## src/rtl/partsel_accum_ctrl.sv

```systemverilog
// partsel_accum_ctrl: scans idx+:FIELD windows of a banked word and accumulates them.
// Define PARTSEL_ACCUM_SIGNED_EN to sign-extend each field before adding (default zero-extends).
module partsel_accum_ctrl #(
  parameter int NWORDS = 2,
  parameter int WIDTH  = 32,
  parameter int FIELD  = 8
) (
  input  logic                      clk,
  input  logic                      rst,
  input  logic                      wr_en,
  input  logic [$clog2(NWORDS)-1:0] wr_sel,
  input  logic [WIDTH-1:0]          wr_data,
  input  logic                      req_valid,
  output logic                      req_ready,
  input  logic [$clog2(NWORDS)-1:0] req_sel,
  input  logic [7:0]                req_start,
  input  logic [4:0]                req_count,
  output logic                      rsp_valid,
  input  logic                      rsp_ready,
  output logic [WIDTH-1:0]          rsp_acc,
  output logic                      rsp_oob
);
  localparam int SW = $clog2(NWORDS);
  localparam int PW = $clog2(WIDTH);
  localparam int IW = 16;
  localparam logic signed [IW-1:0] WLIM = IW'(WIDTH);
  localparam logic signed [IW-1:0] OLIM = IW'(WIDTH - FIELD);
  typedef enum logic [1:0] {IDLE, RUN, DONE} state_t;
  state_t                 state_q, state_d;
  logic [WIDTH-1:0]       bank_q [NWORDS];
  logic [SW-1:0]          sel_q, sel_d;
  logic signed [IW-1:0]   idx_q, idx_d;
  logic [4:0]             rem_q, rem_d;
  logic [WIDTH-1:0]       acc_q, acc_d;
  logic                   oob_q, oob_d;
  logic [WIDTH-1:0]       word;
  logic [FIELD-1:0]       fld;
  logic [WIDTH-1:0]       ext;
  logic signed [IW-1:0]   pos;
  logic                   step_oob;
  logic                   accept;
  assign req_ready = (state_q == IDLE) && !rst;
  assign accept    = req_valid && req_ready;
  assign word      = bank_q[sel_q];
  assign rsp_valid = state_q == DONE;
  assign rsp_acc   = acc_q;
  assign rsp_oob   = oob_q;
  assign step_oob  = idx_q[IW-1] || (idx_q > OLIM);
  // Bits that fall outside the word read as zero.
  always_comb begin
    fld = '0;
    pos = '0;
    for (int k = 0; k < FIELD; k++) begin
      pos = idx_q + IW'(k);
      if (!pos[IW-1] && pos < WLIM) fld[k] = word[pos[PW-1:0]];
    end
  end
`ifdef PARTSEL_ACCUM_SIGNED_EN
  assign ext = {{(WIDTH-FIELD){fld[FIELD-1]}}, fld};
`else
  assign ext = {{(WIDTH-FIELD){1'b0}}, fld};
`endif
  always_comb begin
    state_d = state_q;
    sel_d   = sel_q;
    idx_d   = idx_q;
    rem_d   = rem_q;
    acc_d   = acc_q;
    oob_d   = oob_q;
    if (accept) begin
      sel_d   = req_sel;
      idx_d   = IW'($signed(req_start));
      rem_d   = req_count;
      acc_d   = '0;
      oob_d   = 1'b0;
      state_d = (req_count != 5'd0) ? RUN : DONE;
    end else if (state_q == RUN) begin
      acc_d   = acc_q + ext;
      oob_d   = oob_q | step_oob;
      idx_d   = idx_q + IW'(1);
      rem_d   = rem_q - 5'd1;
      state_d = (rem_q == 5'd1) ? DONE : RUN;
    end else if (state_q == DONE && rsp_ready) begin
      state_d = IDLE;
    end
  end
  always_ff @(posedge clk) begin
    if (rst) begin
      state_q <= IDLE;
      sel_q   <= '0;
      idx_q   <= '0;
      rem_q   <= '0;
      acc_q   <= '0;
      oob_q   <= 1'b0;
      for (int i = 0; i < NWORDS; i++) bank_q[i] <= '0;
    end else begin
      state_q <= state_d;
      sel_q   <= sel_d;
      idx_q   <= idx_d;
      rem_q   <= rem_d;
      acc_q   <= acc_d;
      oob_q   <= oob_d;
      if (wr_en) bank_q[wr_sel] <= wr_data;
    end
  end
endmodule

```

## config.mk

```make
export PLATFORM = ihp-sg13g2
export DESIGN_NAME = partsel_accum_ctrl
export DESIGN_NICKNAME = d
export VERILOG_FILES = /design/src/rtl/partsel_accum_ctrl.sv
export SDC_FILE = /design/constraint.sdc
export NUM_CORES = 1
export LEC_CHECK = 0
export BUFFER_PORTS_ARGS = -buffer_cell sg13g2_buf_4
export CORE_ASPECT_RATIO = 1.4
export CORE_MARGIN = 25
export CORE_UTILIZATION = 45
export DETAILED_ROUTE_END_ITERATION = 12
export GPL_ROUTABILITY_DRIVEN = 0
export GPL_TIMING_DRIVEN = 1
export MAX_ROUTING_LAYER = Metal4
export SETUP_SLACK_MARGIN = 0.5
export SKIP_CTS_REPAIR_TIMING = 1
export SLEW_MARGIN = 20
export SYNTH_ARGS = -nofsm -noshare
export SYNTH_HDL_FRONTEND = slang
export SYNTH_SLANG_ARGS = --single-unit
```

## constraint.sdc

```tcl
create_clock -name clk -period 7.5 [get_ports clk]
set_input_delay 1.5 -clock clk [delete_from_list [all_inputs] [get_ports clk]]
set_output_delay 1.5 -clock clk [all_outputs]
set_load 0.01 [all_outputs]
```

==> flow_metrics.tcl, run 1 <==
set metrics [dict create \
    ys_seq_area_share_pct 32.6 \
    clock_skew_ns 0.0111 \
    synth_ff_type "dfrbpq_1" \
    yosys.area.top_type "dfrbpq_1" \
    setup_viol 0 \
    endpoint_kind "flip-flop" \
    clock_path_buffers 3 \
    drc 0 \
    dr_wl_metal4_um 3070 \
    critPathLaunchType "flip-flop" \
    syn_area_um2 18300 \
    drtAntennaViolNets 0 \
    wl_per_cell_um 27.9 \
    synthMostInstantiatedCell "nand2_1" \
    clock_sinks 122 \
    status "finished, violations left" \
    rsz0062_at_grt "false" \
    crit_required_ns 7.76 \
    final_net_count 1583 \
    port_buffers 86 \
    clk_pin_slew_ns 0.02 \
    layout-drive-gt1-share_pct 9.58 \
    violations "fanout limit" \
    antenna_found_initial 0 \
    overflow 0 \
    cts_buffers 49 \
    grt_pass1_wl_um 66300 \
    fin_ws_ns 3.20 \
    rows 62 \
    root_buffer "buf_8" \
    powerDensity_nw_per_um2 102 \
    grt_pass1_vias 9843 \
    synthToLayoutAreaGrowth_pct 17.5 \
    clkLatencyLatePin_ns 0.37 \
    fin_setup_tns_ns 0 \
    synth_common_cells "nand2_1 (203), o21ai_1 (131), dfrbpq_1 (122)" \
    dr.pass1.iters 5 \
    path_class "reg2reg" \
    n_fill_cell 2301 \
    hold_path.class "reg2reg" \
    yosys_warnings 1 \
    tap_cells 0 \
    h-tree-depth 5 \
    dp_hpwl_um 34200 \
    layout_min_cycle_time_ns 4.30 \
    io_pins 87 \
    crit_fanout 8 \
    pwr-share-seq_pct 43.0 \
    power_mw 2.20 \
    num_vias 10048 \
    tightest_slew_ns 0.567 \
    ys_ff_latch 122 \
    hold_viol_final 0 \
    arrival_ns 4.56 \
    min_period_over_period_pct 57.4 \
    vdd_drop_max_mv 2.00 \
    dieArea_um2 63700 \
    place_ws_ns 3.24 \
    whs_ns 0.292 \
    p_int_mw 1.71 \
    max_slew_margin_pct 77.4 \
    ys_types 39 \
    dr_wl_metal3_um 17600 \
    fmax_mhz 232 \
    core_um2 39800 \
    grt_max_degree 17 \
    clockPowerShare_pct 40.4 \
    cts_tree "done" \
    switching_share_pct 22.0 \
    wl_um 42800 \
    avgViaCountPerCell 6.55 \
    drv_fanout 1 \
    wl_metal2_um 22100 \
    avgSynthCellArea_um2 14.3 \
    comb_power_share_pct 16.6 \
    top_layer_used "Metal4" \
    synth_top_cell_area_share_pct 32.6 \
    die_y_um 289 \
    maxCapViolCount 0 \
    power_leakage_nw 1250 \
    synth_area_leaders "dfrbpq_1 (33%), nand2_1 (8.0%), mux4_1 (7.9%)" \
    die_w_um 221 \
    p_sw_mw 0.484 \
    synthesis.instances 1282 \
    drt_iter0_drc 830 \
    initial_utilization_pct 46.0 \
    final_util_pct 54.1 \
    n_antenna_cell 0 \
    slew_violations 0 \
    grt.total_usage_pct 12.4 \
]
==> final cells by class <==
| class | count | area, um2 | area share, % |
|---|---|---|---|
| clock buffer | 49 | 1500 | 6.99 |
| clock inverter | 6 | 32.7 | 0.152 |
| inverter | 42 | 232 | 1.08 |
| multi-input combinational | 990 | 10800 | 50.1 |
| sequential | 122 | 5980 | 27.8 |
| tie | 122 | 885 | 4.11 |
| timing repair buffer | 204 | 2100 | 9.77 |
==> cells by family (layout without fill, tap and decap cells) <==
group | after synthesis | in the layout | synth area share (%)
other cells | 1 | 122 | 0.0396
mux | 103 | 103 | 14.3
simple gates | 587 | 587 | 27.4
buf+inv | 169 | 301 | 8.43
flops | 122 | 122 | 32.6
xor+xnor | 30 | 30 | 2.38
compound gates | 270 | 270 | 14.8
==> layout by cell type, fill, tap and decap left out, drive strengths merged <==
master,instances
a21o,13
a21oi,71
a221oi,28
a22oi,27
and2,40
and3,5
and4,5
buf,253
dfrbpq,122
inv,48
mux2,65
mux4,38
nand2,204
nand2b,24
nand3,54
nand3b,3
nand4,29
nor2,111
nor2b,23
nor3,47
nor4,21
o21ai,131
or2,5
or3,10
or4,6
tiehi,122
xnor2,26
xor2,4
==> layer usage <==
metal,GRT usage [%],up-vias
Metal3,13.1,429
Metal1,-,5037
Metal4,0.672,0
Metal2,23.1,4582
Metal5,-,-
==> sequential cells by signal, indices dropped and copies added, names as in the netlist, named ones only <==
name / count
bank_q: 64
idx_q: 16
rem_q: 5
rsp_acc: 32
rsp_oob: 1
sel_q: 1
state_q: 2
==> through the flow <==
stage,cells,cell area [um2]
finish,1535,21500
global route,1535,21500
CTS,1535,21500
detailed placement,1480,20000
global placement,1480,20000
floorplan,1403,19200
==> worst max-delay path, stage by stage (launching register included) <==
cell and delay [ns]:
dfrbpq_1 0.26, buf_1 0.22, buf_1 0.26, buf_1 0.25, buf_1 0.24, buf_1 0.26, buf_1 0.27, mux4_1 0.24
nand2_1 0.06, a22oi_1 0.09, nor4_1 0.06, a22oi_1 0.20, nand3_1 0.22, a221oi_1 0.20, or3_2 0.15, o21ai_1 0.15
nand3b_1 0.24, a21oi_2 0.18, buf_1 0.18, buf_1 0.19, nand3_1 0.13, mux2_1 0.15
==> worst paths after layout <==
path                                             startpoint                           to  slack (ns)  cells after the start
worst max register to register                    flip-flop     rsp_acc[20]$_SDFFE_PP0P_        3.20                     21
worst min-delay path            bank_q[1][28]$_SDFFCE_PN0P_  bank_q[1][28]$_SDFFCE_PN0P_        0.29                      2
worst max-delay path                              flip-flop     rsp_acc[20]$_SDFFE_PP0P_        3.20                     21
worst min register to register  bank_q[1][28]$_SDFFCE_PN0P_  bank_q[1][28]$_SDFFCE_PN0P_        0.29                      2
==> power by group through the flow <==
stage	combinational, mW	clock [mW]	sequential, mW
2_1_floorplan	0.276	0	0.941
3_3_place_gp	0.354	0	0.953
3_5_place_dp	0.356	0	0.953
4_1_cts	0.358	0.900	0.946
5_1_grt	0.395	0.937	0.949
6_report	0.364	0.888	0.946
Power figures use the tool's default switching activity.
==> inputs of run 2 (changes only) <==
- PLACE_DENSITY: unset -> 0.65
- clock period: 7.5 -> 3.5 ns (I/O delays scaled with it)
==> run 2 against run 1 <==
The run still ends with fanout limit unresolved. Register-to-register slack got worse by 2.6 ns. Final area grew 3.2%. Die area stayed put. Clock power is 120% higher. Largest cell class unchanged.
==> flow_metrics.tcl, run 2 (same netlist as run 1, synthesis figures left out) <==
set metrics [dict create \
    status "finished, violations left" \
    violations "fanout limit" \
    cp_slowest_cell "a221oi_1" \
    cp.buffers_inverters 4 \
    wl_um 45000 \
    min_period_over_period_pct 83.6 \
    fmax_mhz 342 \
    grt_max_degree 17 \
    synthToLayoutAreaGrowth_pct 21.2 \
    max_slew_margin_pct 83.6 \
    drv_fanout 1 \
    avgViaCountPerCell 6.51 \
    slew_violations 0 \
    place_ws_ns 0.276 \
    clock_sinks 122 \
    dp_hpwl_um 35500 \
    n_fill_cell 2299 \
    hold_path.class "reg2reg" \
    path_cells "buf_1, buf_1, o21ai_1, xnor2_1, mux4_1, a221oi_1, nand4_1, nor3_1, a221oi_1, a22oi_1, o21ai_1, nand3b_1, a21oi_2, buf_2, buf_1, a21oi_1, nand2b_1" \
    arrival_ns 3.18 \
    critPathCapture "rsp_acc[24]$_SDFFE_PP0P_" \
    power_leakage_nw 1210 \
    r2r-end "rsp_acc[24]$_SDFFE_PP0P_" \
    maxCapViolCount 0 \
    h-tree-depth 5 \
    p_int_mw 3.70 \
    crit_path_frequent_cell "buf_1" \
    metal3_usage_pct 12.9 \
    p_sw_mw 1.09 \
    crit_fanout 8 \
    largest_reg_flops 64 \
    grt-busiest-layer "Metal2" \
    powerDensity_nw_per_um2 215 \
    antenna_found_initial 0 \
    reg2reg_depth 17 \
    dr.pass1.iters 5 \
    path_class "reg2reg" \
    drt_iter0_drc 848 \
    power_mw 4.78 \
    io_pins 87 \
    grt_pass1_wl_um 67200 \
    overflow 0 \
    clock_skew_ns 0.0162 \
    grtUsagemetal4_pct 1.86 \
    pwr-share-seq_pct 42.4 \
    tightest_slew_ns 0.412 \
    rsz0062_at_grt "false" \
    vdd_drop_max_mv 7.28 \
    worst-path-stages 17 \
    rows 62 \
    core_um2 39800 \
    n_antenna_cell 0 \
    fin_setup_tns_ns 0 \
    fin_ws_ns 0.573 \
    port_buffers 86 \
    crit_required_ns 3.76 \
    root_buffer "buf_8" \
    num_vias 10403 \
    rr_startpoint "idx_q[1]$_SDFFE_PP0P_" \
    mostFrequentLayoutCell "nand2_1" \
    final_cell_mix "nand2_1 (200), buf_1 (139), o21ai_1 (131)" \
    tap_cells 0 \
    drc 0 \
    cts_tree "done" \
    endpoint_kind "flip-flop" \
    critPathLaunchType "flip-flop" \
    switching_share_pct 22.7 \
    grt_pass1_vias 9814 \
    die_y_um 289 \
    clock_path_buffers 3 \
    grt_use_metal2_pct 22.8 \
    crit_family "compound AO/OA/AOI/OAI gates" \
    comb_power_share_pct 17.2 \
    clkLatencyLatePin_ns 0.38 \
    clockPowerShare_pct 40.4 \
    hold_viol_final 0 \
    setup.worst_path.start "idx_q[1]$_SDFFE_PP0P_" \
    cts_buffers 49 \
    wl_per_cell_um 28.1 \
    layout_min_cycle_time_ns 2.93 \
    r2r_slack_ns 0.57 \
    grt.total_usage_pct 12.5 \
    clk_pin_slew_ns 0.03 \
    layout-drive-gt1-share_pct 12.8 \
    regMostFlops "bank_q" \
    cp_slowest_stage_delay_ns 0.28 \
    initial_utilization_pct 46.0 \
    die_w_um 221 \
    dieArea_um2 63700 \
    drtAntennaViolNets 0 \
    setup_viol 0 \
    final_net_count 1646 \
]
-- run 2: worst min-delay path by stage --
stage                                  endpoint  slack [ns]  cells after the start                   startpoint
finish              bank_q[1][14]$_SDFFCE_PN0P_        0.29                      2  bank_q[1][14]$_SDFFCE_PN0P_
global route         bank_q[0][8]$_SDFFCE_PN0P_        0.31                      2   bank_q[0][8]$_SDFFCE_PN0P_
CTS                 bank_q[1][14]$_SDFFCE_PN0P_        0.29                      2  bank_q[1][14]$_SDFFCE_PN0P_
detailed placement  bank_q[1][14]$_SDFFCE_PN0P_        0.29                      2  bank_q[1][14]$_SDFFCE_PN0P_
global placement     bank_q[0][9]$_SDFFCE_PN0P_        0.28                      2   bank_q[0][9]$_SDFFCE_PN0P_
floorplan            bank_q[0][0]$_SDFFCE_PN0P_        0.27                      2   bank_q[0][0]$_SDFFCE_PN0P_
-- run 2: per-stage QoR --
step           area, um2  instances  util, %  hold WS, ns
6_report           22200       1598     55.8        0.290
4_1_cts            21800       1559     54.7        0.293
3_3_place_gp       20200       1504     50.8        0.281
3_5_place_dp       20200       1504     50.8        0.287
5_1_grt            22200       1598     55.8        0.306
2_1_floorplan      19200       1403        -        0.272
-- run 2: cell type report --
| type | count | area, um2 | area share [%] |
|---|---|---|---|
| timing repair buffer | 267 | 2720 | 12.2 |
| sequential | 122 | 5980 | 26.9 |
| multi-input combinational | 990 | 10900 | 48.9 |
| clock inverter | 6 | 32.7 | 0.147 |
| inverter | 42 | 232 | 1.05 |
| clock buffer | 49 | 1500 | 6.77 |
| tie | 122 | 885 | 3.99 |
-- run 2: power by group through the flow --
stage / sequential [mW] / combinational (mW) / clock (mW)
3_5_place_dp: 2.04 / 0.777 / 0
6_report: 2.03 / 0.823 / 1.93
5_1_grt: 2.04 / 0.885 / 2.03
3_3_place_gp: 2.04 / 0.775 / 0
2_1_floorplan: 2.02 / 0.591 / 0
4_1_cts: 2.03 / 0.780 / 1.95
-- run 2: worst min-delay path, delay by kind of cell, from the launching register on --
family / cells / cell delay (ns)
AO/OA/AOI/OAI: 1 / 0.05
AND/OR/NAND/NOR: 1 / 0.04
flip-flops: 1 / 0.17
-- run 2: metal layers --
metal | wire (um) | vias up
Metal2 | 22000 | 4638
Metal1 | - | 5159
Metal5 | 0 | -
Metal3 | 17700 | 606
Metal4 | 5290 | 0
==> inputs of run 3 (changes only) <==
- ABC_AREA: unset -> 1
- PLACE_DENSITY: 0.65 -> unset
- clock period: 3.5 -> 2.9 ns (I/O delays scaled with it)
==> run 3 against run 2 <==
The flow finishes with violations (fanout limit, setup timing). Utilization up 3.7 points. Die area down 9.3%. Count of clock-buffer cells in the layout up 1. Final area down 4.6%. Sequential cell count unchanged. Area after synthesis down 12%. First-iteration DRC count down 35%. Non-clock buffer count up 43. Sequential share of layout area up 1.3 points.
==> flow_metrics.tcl, run 3 <==
set metrics [dict create \
    crit_path_frequent_cell "buf_1" \
    synthToLayoutAreaGrowth_pct 30.6 \
    clock_path_buffers 3 \
    synth_ff_type "dfrbpq_1" \
    die_y_um 275 \
    yosys_warnings 1 \
    power_leakage_nw 1000 \
    grt_max_degree 17 \
    overflow 0 \
    max_slew_margin_pct 84.8 \
    mostFrequentLayoutCell "nand2_1" \
    cp.buffers_inverters 13 \
    comb_power_share_pct 15.9 \
    n_fill_cell 2077 \
    fin_cells 1729 \
    drtAntennaViolNets 0 \
    crit_family "simple AND/OR/NAND/NOR gates" \
    path_class "reg2reg" \
    place_inst 1624 \
    antenna_found_initial 0 \
    place_area_um2 19000 \
    largest_reg_flops 64 \
    p_int_mw 4.38 \
    rows 59 \
    hold_viol_final 0 \
    rr_startpoint "idx_q[6]$_SDFFE_PP0P_" \
    syn_area_um2 16200 \
    tightest_slew_ns 0.381 \
    rsz0062_at_grt "true" \
    avgSynthCellArea_um2 12.4 \
    grt.total_usage_pct 12.7 \
    fin_ws_ns -0.0401 \
    wl_um 41200 \
    cts_tree "done" \
    critPathLaunchType "flip-flop" \
    wl_per_cell_um 23.8 \
    die_w_um 210 \
    fmax_mhz 340 \
    synthMostInstantiatedCell "nand2_1" \
    avgViaCountPerCell 5.88 \
    h-tree-depth 5 \
    clockPowerShare_pct 41.2 \
    clock_sinks 122 \
    clk_pin_slew_ns 0.03 \
    switching_share_pct 22.7 \
    min_period_over_period_pct 101 \
    num_vias 10170 \
    hold-path-endpoint "bank_q[1][20]$_SDFFCE_PN0P_" \
    dieArea_um2 57800 \
    p_sw_mw 1.28 \
    synth_top_cell_area_share_pct 36.9 \
    endpoint_kind "flip-flop" \
    r2r-end "rsp_acc[20]$_SDFFE_PP0P_" \
    cts_buffers 49 \
    place_ws_ns 0.00694 \
    io_pins 87 \
    vdd_drop_max_mv 5.95 \
    hold_start "bank_q[1][20]$_SDFFCE_PN0P_" \
    hold_path.class "reg2reg" \
    final_cell_area_um2 21200 \
    pwr-share-seq_pct 42.9 \
    synth_common_cells "nand2_1 (302), nand3_1 (143), inv_1 (130)" \
    clkLatencyLatePin_ns 0.37 \
    maxCapViolCount 0 \
    crit_fanout 5 \
    r2r_slack_ns -0.04 \
    grt_pass1_wl_um 62800 \
    clock_skew_ns 0.0123 \
    ys_ff_latch 122 \
    powerDensity_nw_per_um2 267 \
    final_util_pct 59.4 \
    drc 0 \
    ys_seq_area_share_pct 36.9 \
    initial_utilization_pct 45.5 \
    layout-drive-gt1-share_pct 16.0 \
    synth_area_leaders "dfrbpq_1 (37%), nand2_1 (14%), nand3_1 (8.0%)" \
    violations "fanout limit, setup timing" \
    tap_cells 0 \
    final_net_count 1776 \
    dp_hpwl_um 32700 \
    crit_required_ns 3.14 \
    reg2reg_depth 31 \
    yosys.area.top_type "dfrbpq_1" \
    ys_types 37 \
    dr.pass1.iters 4 \
    drt_iter0_drc 555 \
    holdPathStages 2 \
    status "finished, violations left" \
    n_antenna_cell 0 \
    slew_violations 0 \
    arrival_ns 3.18 \
    final_cell_mix "nand2_1 (292), buf_1 (194), nand3_1 (143)" \
    root_buffer "buf_8" \
    port_buffers 86 \
    setup_viol 5 \
    core_um2 35600 \
    grt_pass1_vias 9703 \
    cp_slowest_stage_delay_ns 0.20 \
    layout_min_cycle_time_ns 2.94 \
    synthesis.instances 1305 \
    cp_slowest_cell "dfrbpq_2" \
    regMostFlops "bank_q" \
    drv_fanout 1 \
]
==> run 3: changes by cell type in the layout (fill, tap and decap cells not counted), moves of 13 or more <==
cell / delta
nand2_1: +92
o21ai_1: -17
nor2b_1: -16
mux4_1: -38
nand4_1: -13
a221oi_1: -13
mux2_1: -55
inv_1: +84
nor2_2: +24
nand2_2: +33
and2_1: -31
buf_1: +55
nand3_1: +89
==> run 3: worst max path at each step <==
stage | startpoint | to | slack (ns) | depth (start not counted)
global placement | idx_q[6]$_SDFFE_PP0P_ | rsp_acc[23]$_SDFFE_PP0P_ | 0.03 | 26
floorplan | idx_q[6]$_SDFFE_PP0P_ | rsp_acc[26]$_SDFFE_PP0P_ | 0.20 | 28
CTS | flip-flop | rsp_acc[26]$_SDFFE_PP0P_ | -0.02 | 26
global route | idx_q[6]$_SDFFE_PP0P_ | rsp_acc[20]$_SDFFE_PP0P_ | -0.26 | 31
detailed placement | flip-flop | rsp_acc[26]$_SDFFE_PP0P_ | 0.007 | 26
finish | idx_q[6]$_SDFFE_PP0P_ | rsp_acc[20]$_SDFFE_PP0P_ | -0.04 | 31
==> run 3: layout make-up <==
| cell class | count | area [um2] | share of cell area [%] |
|---|---|---|---|
| multi-input cells | 979 | 8950 | 42.2 |
| clock buffers | 50 | 1510 | 7.13 |
| flip-flops and latches | 122 | 5980 | 28.2 |
| inverters | 140 | 798 | 3.77 |
| repair buffers | 310 | 3020 | 14.3 |
| tie cells | 122 | 885 | 4.18 |
| clock inverters | 6 | 32.7 | 0.154 |
==> run 3: kinds of logic (layout without fill, tap and decap cells) <==
logic type      after synthesis  after routing  synth area share [%]
compound gates              228            228                  13.7
xor+xnor                     30             30                  2.69
buf+inv                     203            506                  9.19
flops                       122            122                  36.9
mux                           9              9                  1.01
other cells                   1            122                0.0448
simple gates                712            712                  36.5
==> run 3: worst reg2reg max path: cells and delay by family (launching register included) <==
kind                   cells  stage delay [ns]
AOI/OAI and AO/OA          3             0.19
and+or+nand+nor           15             1.48
DFF                        1             0.20
buffers and inverters     13             0.93
==> run 3: routing by layer <==
layer	up-vias	global-route usage [%]	routed length (um)	share of wire, %
Metal3	478	13.0	16000	39
Metal5	-	-	0	0
Metal1	5145	-	-	-
Metal4	0	0.629	3510	8.5
Metal2	4547	24.3	21700	53
==> run 3: power by group through the flow <==
stage          clock [mW]  sequential, mW  combinational, mW
3_3_place_gp            0            2.44              0.853
5_1_grt              2.44            2.44              0.997
4_1_cts              2.35            2.43              0.865
2_1_floorplan           0            2.43              0.593
3_5_place_dp            0            2.45              0.860
6_report             2.33            2.43              0.902
==> run 3: stage by stage <==
stage                     hold WS (ns)  TNS, ns  power, mW
after floorplan                  0.263        0       3.02
after global placement           0.278        0       3.30
after detailed placement         0.282        0       3.31
after CTS                        0.289  -0.0307       5.64
after global routing             0.298    -2.77       5.88
final                            0.285  -0.0901       5.66
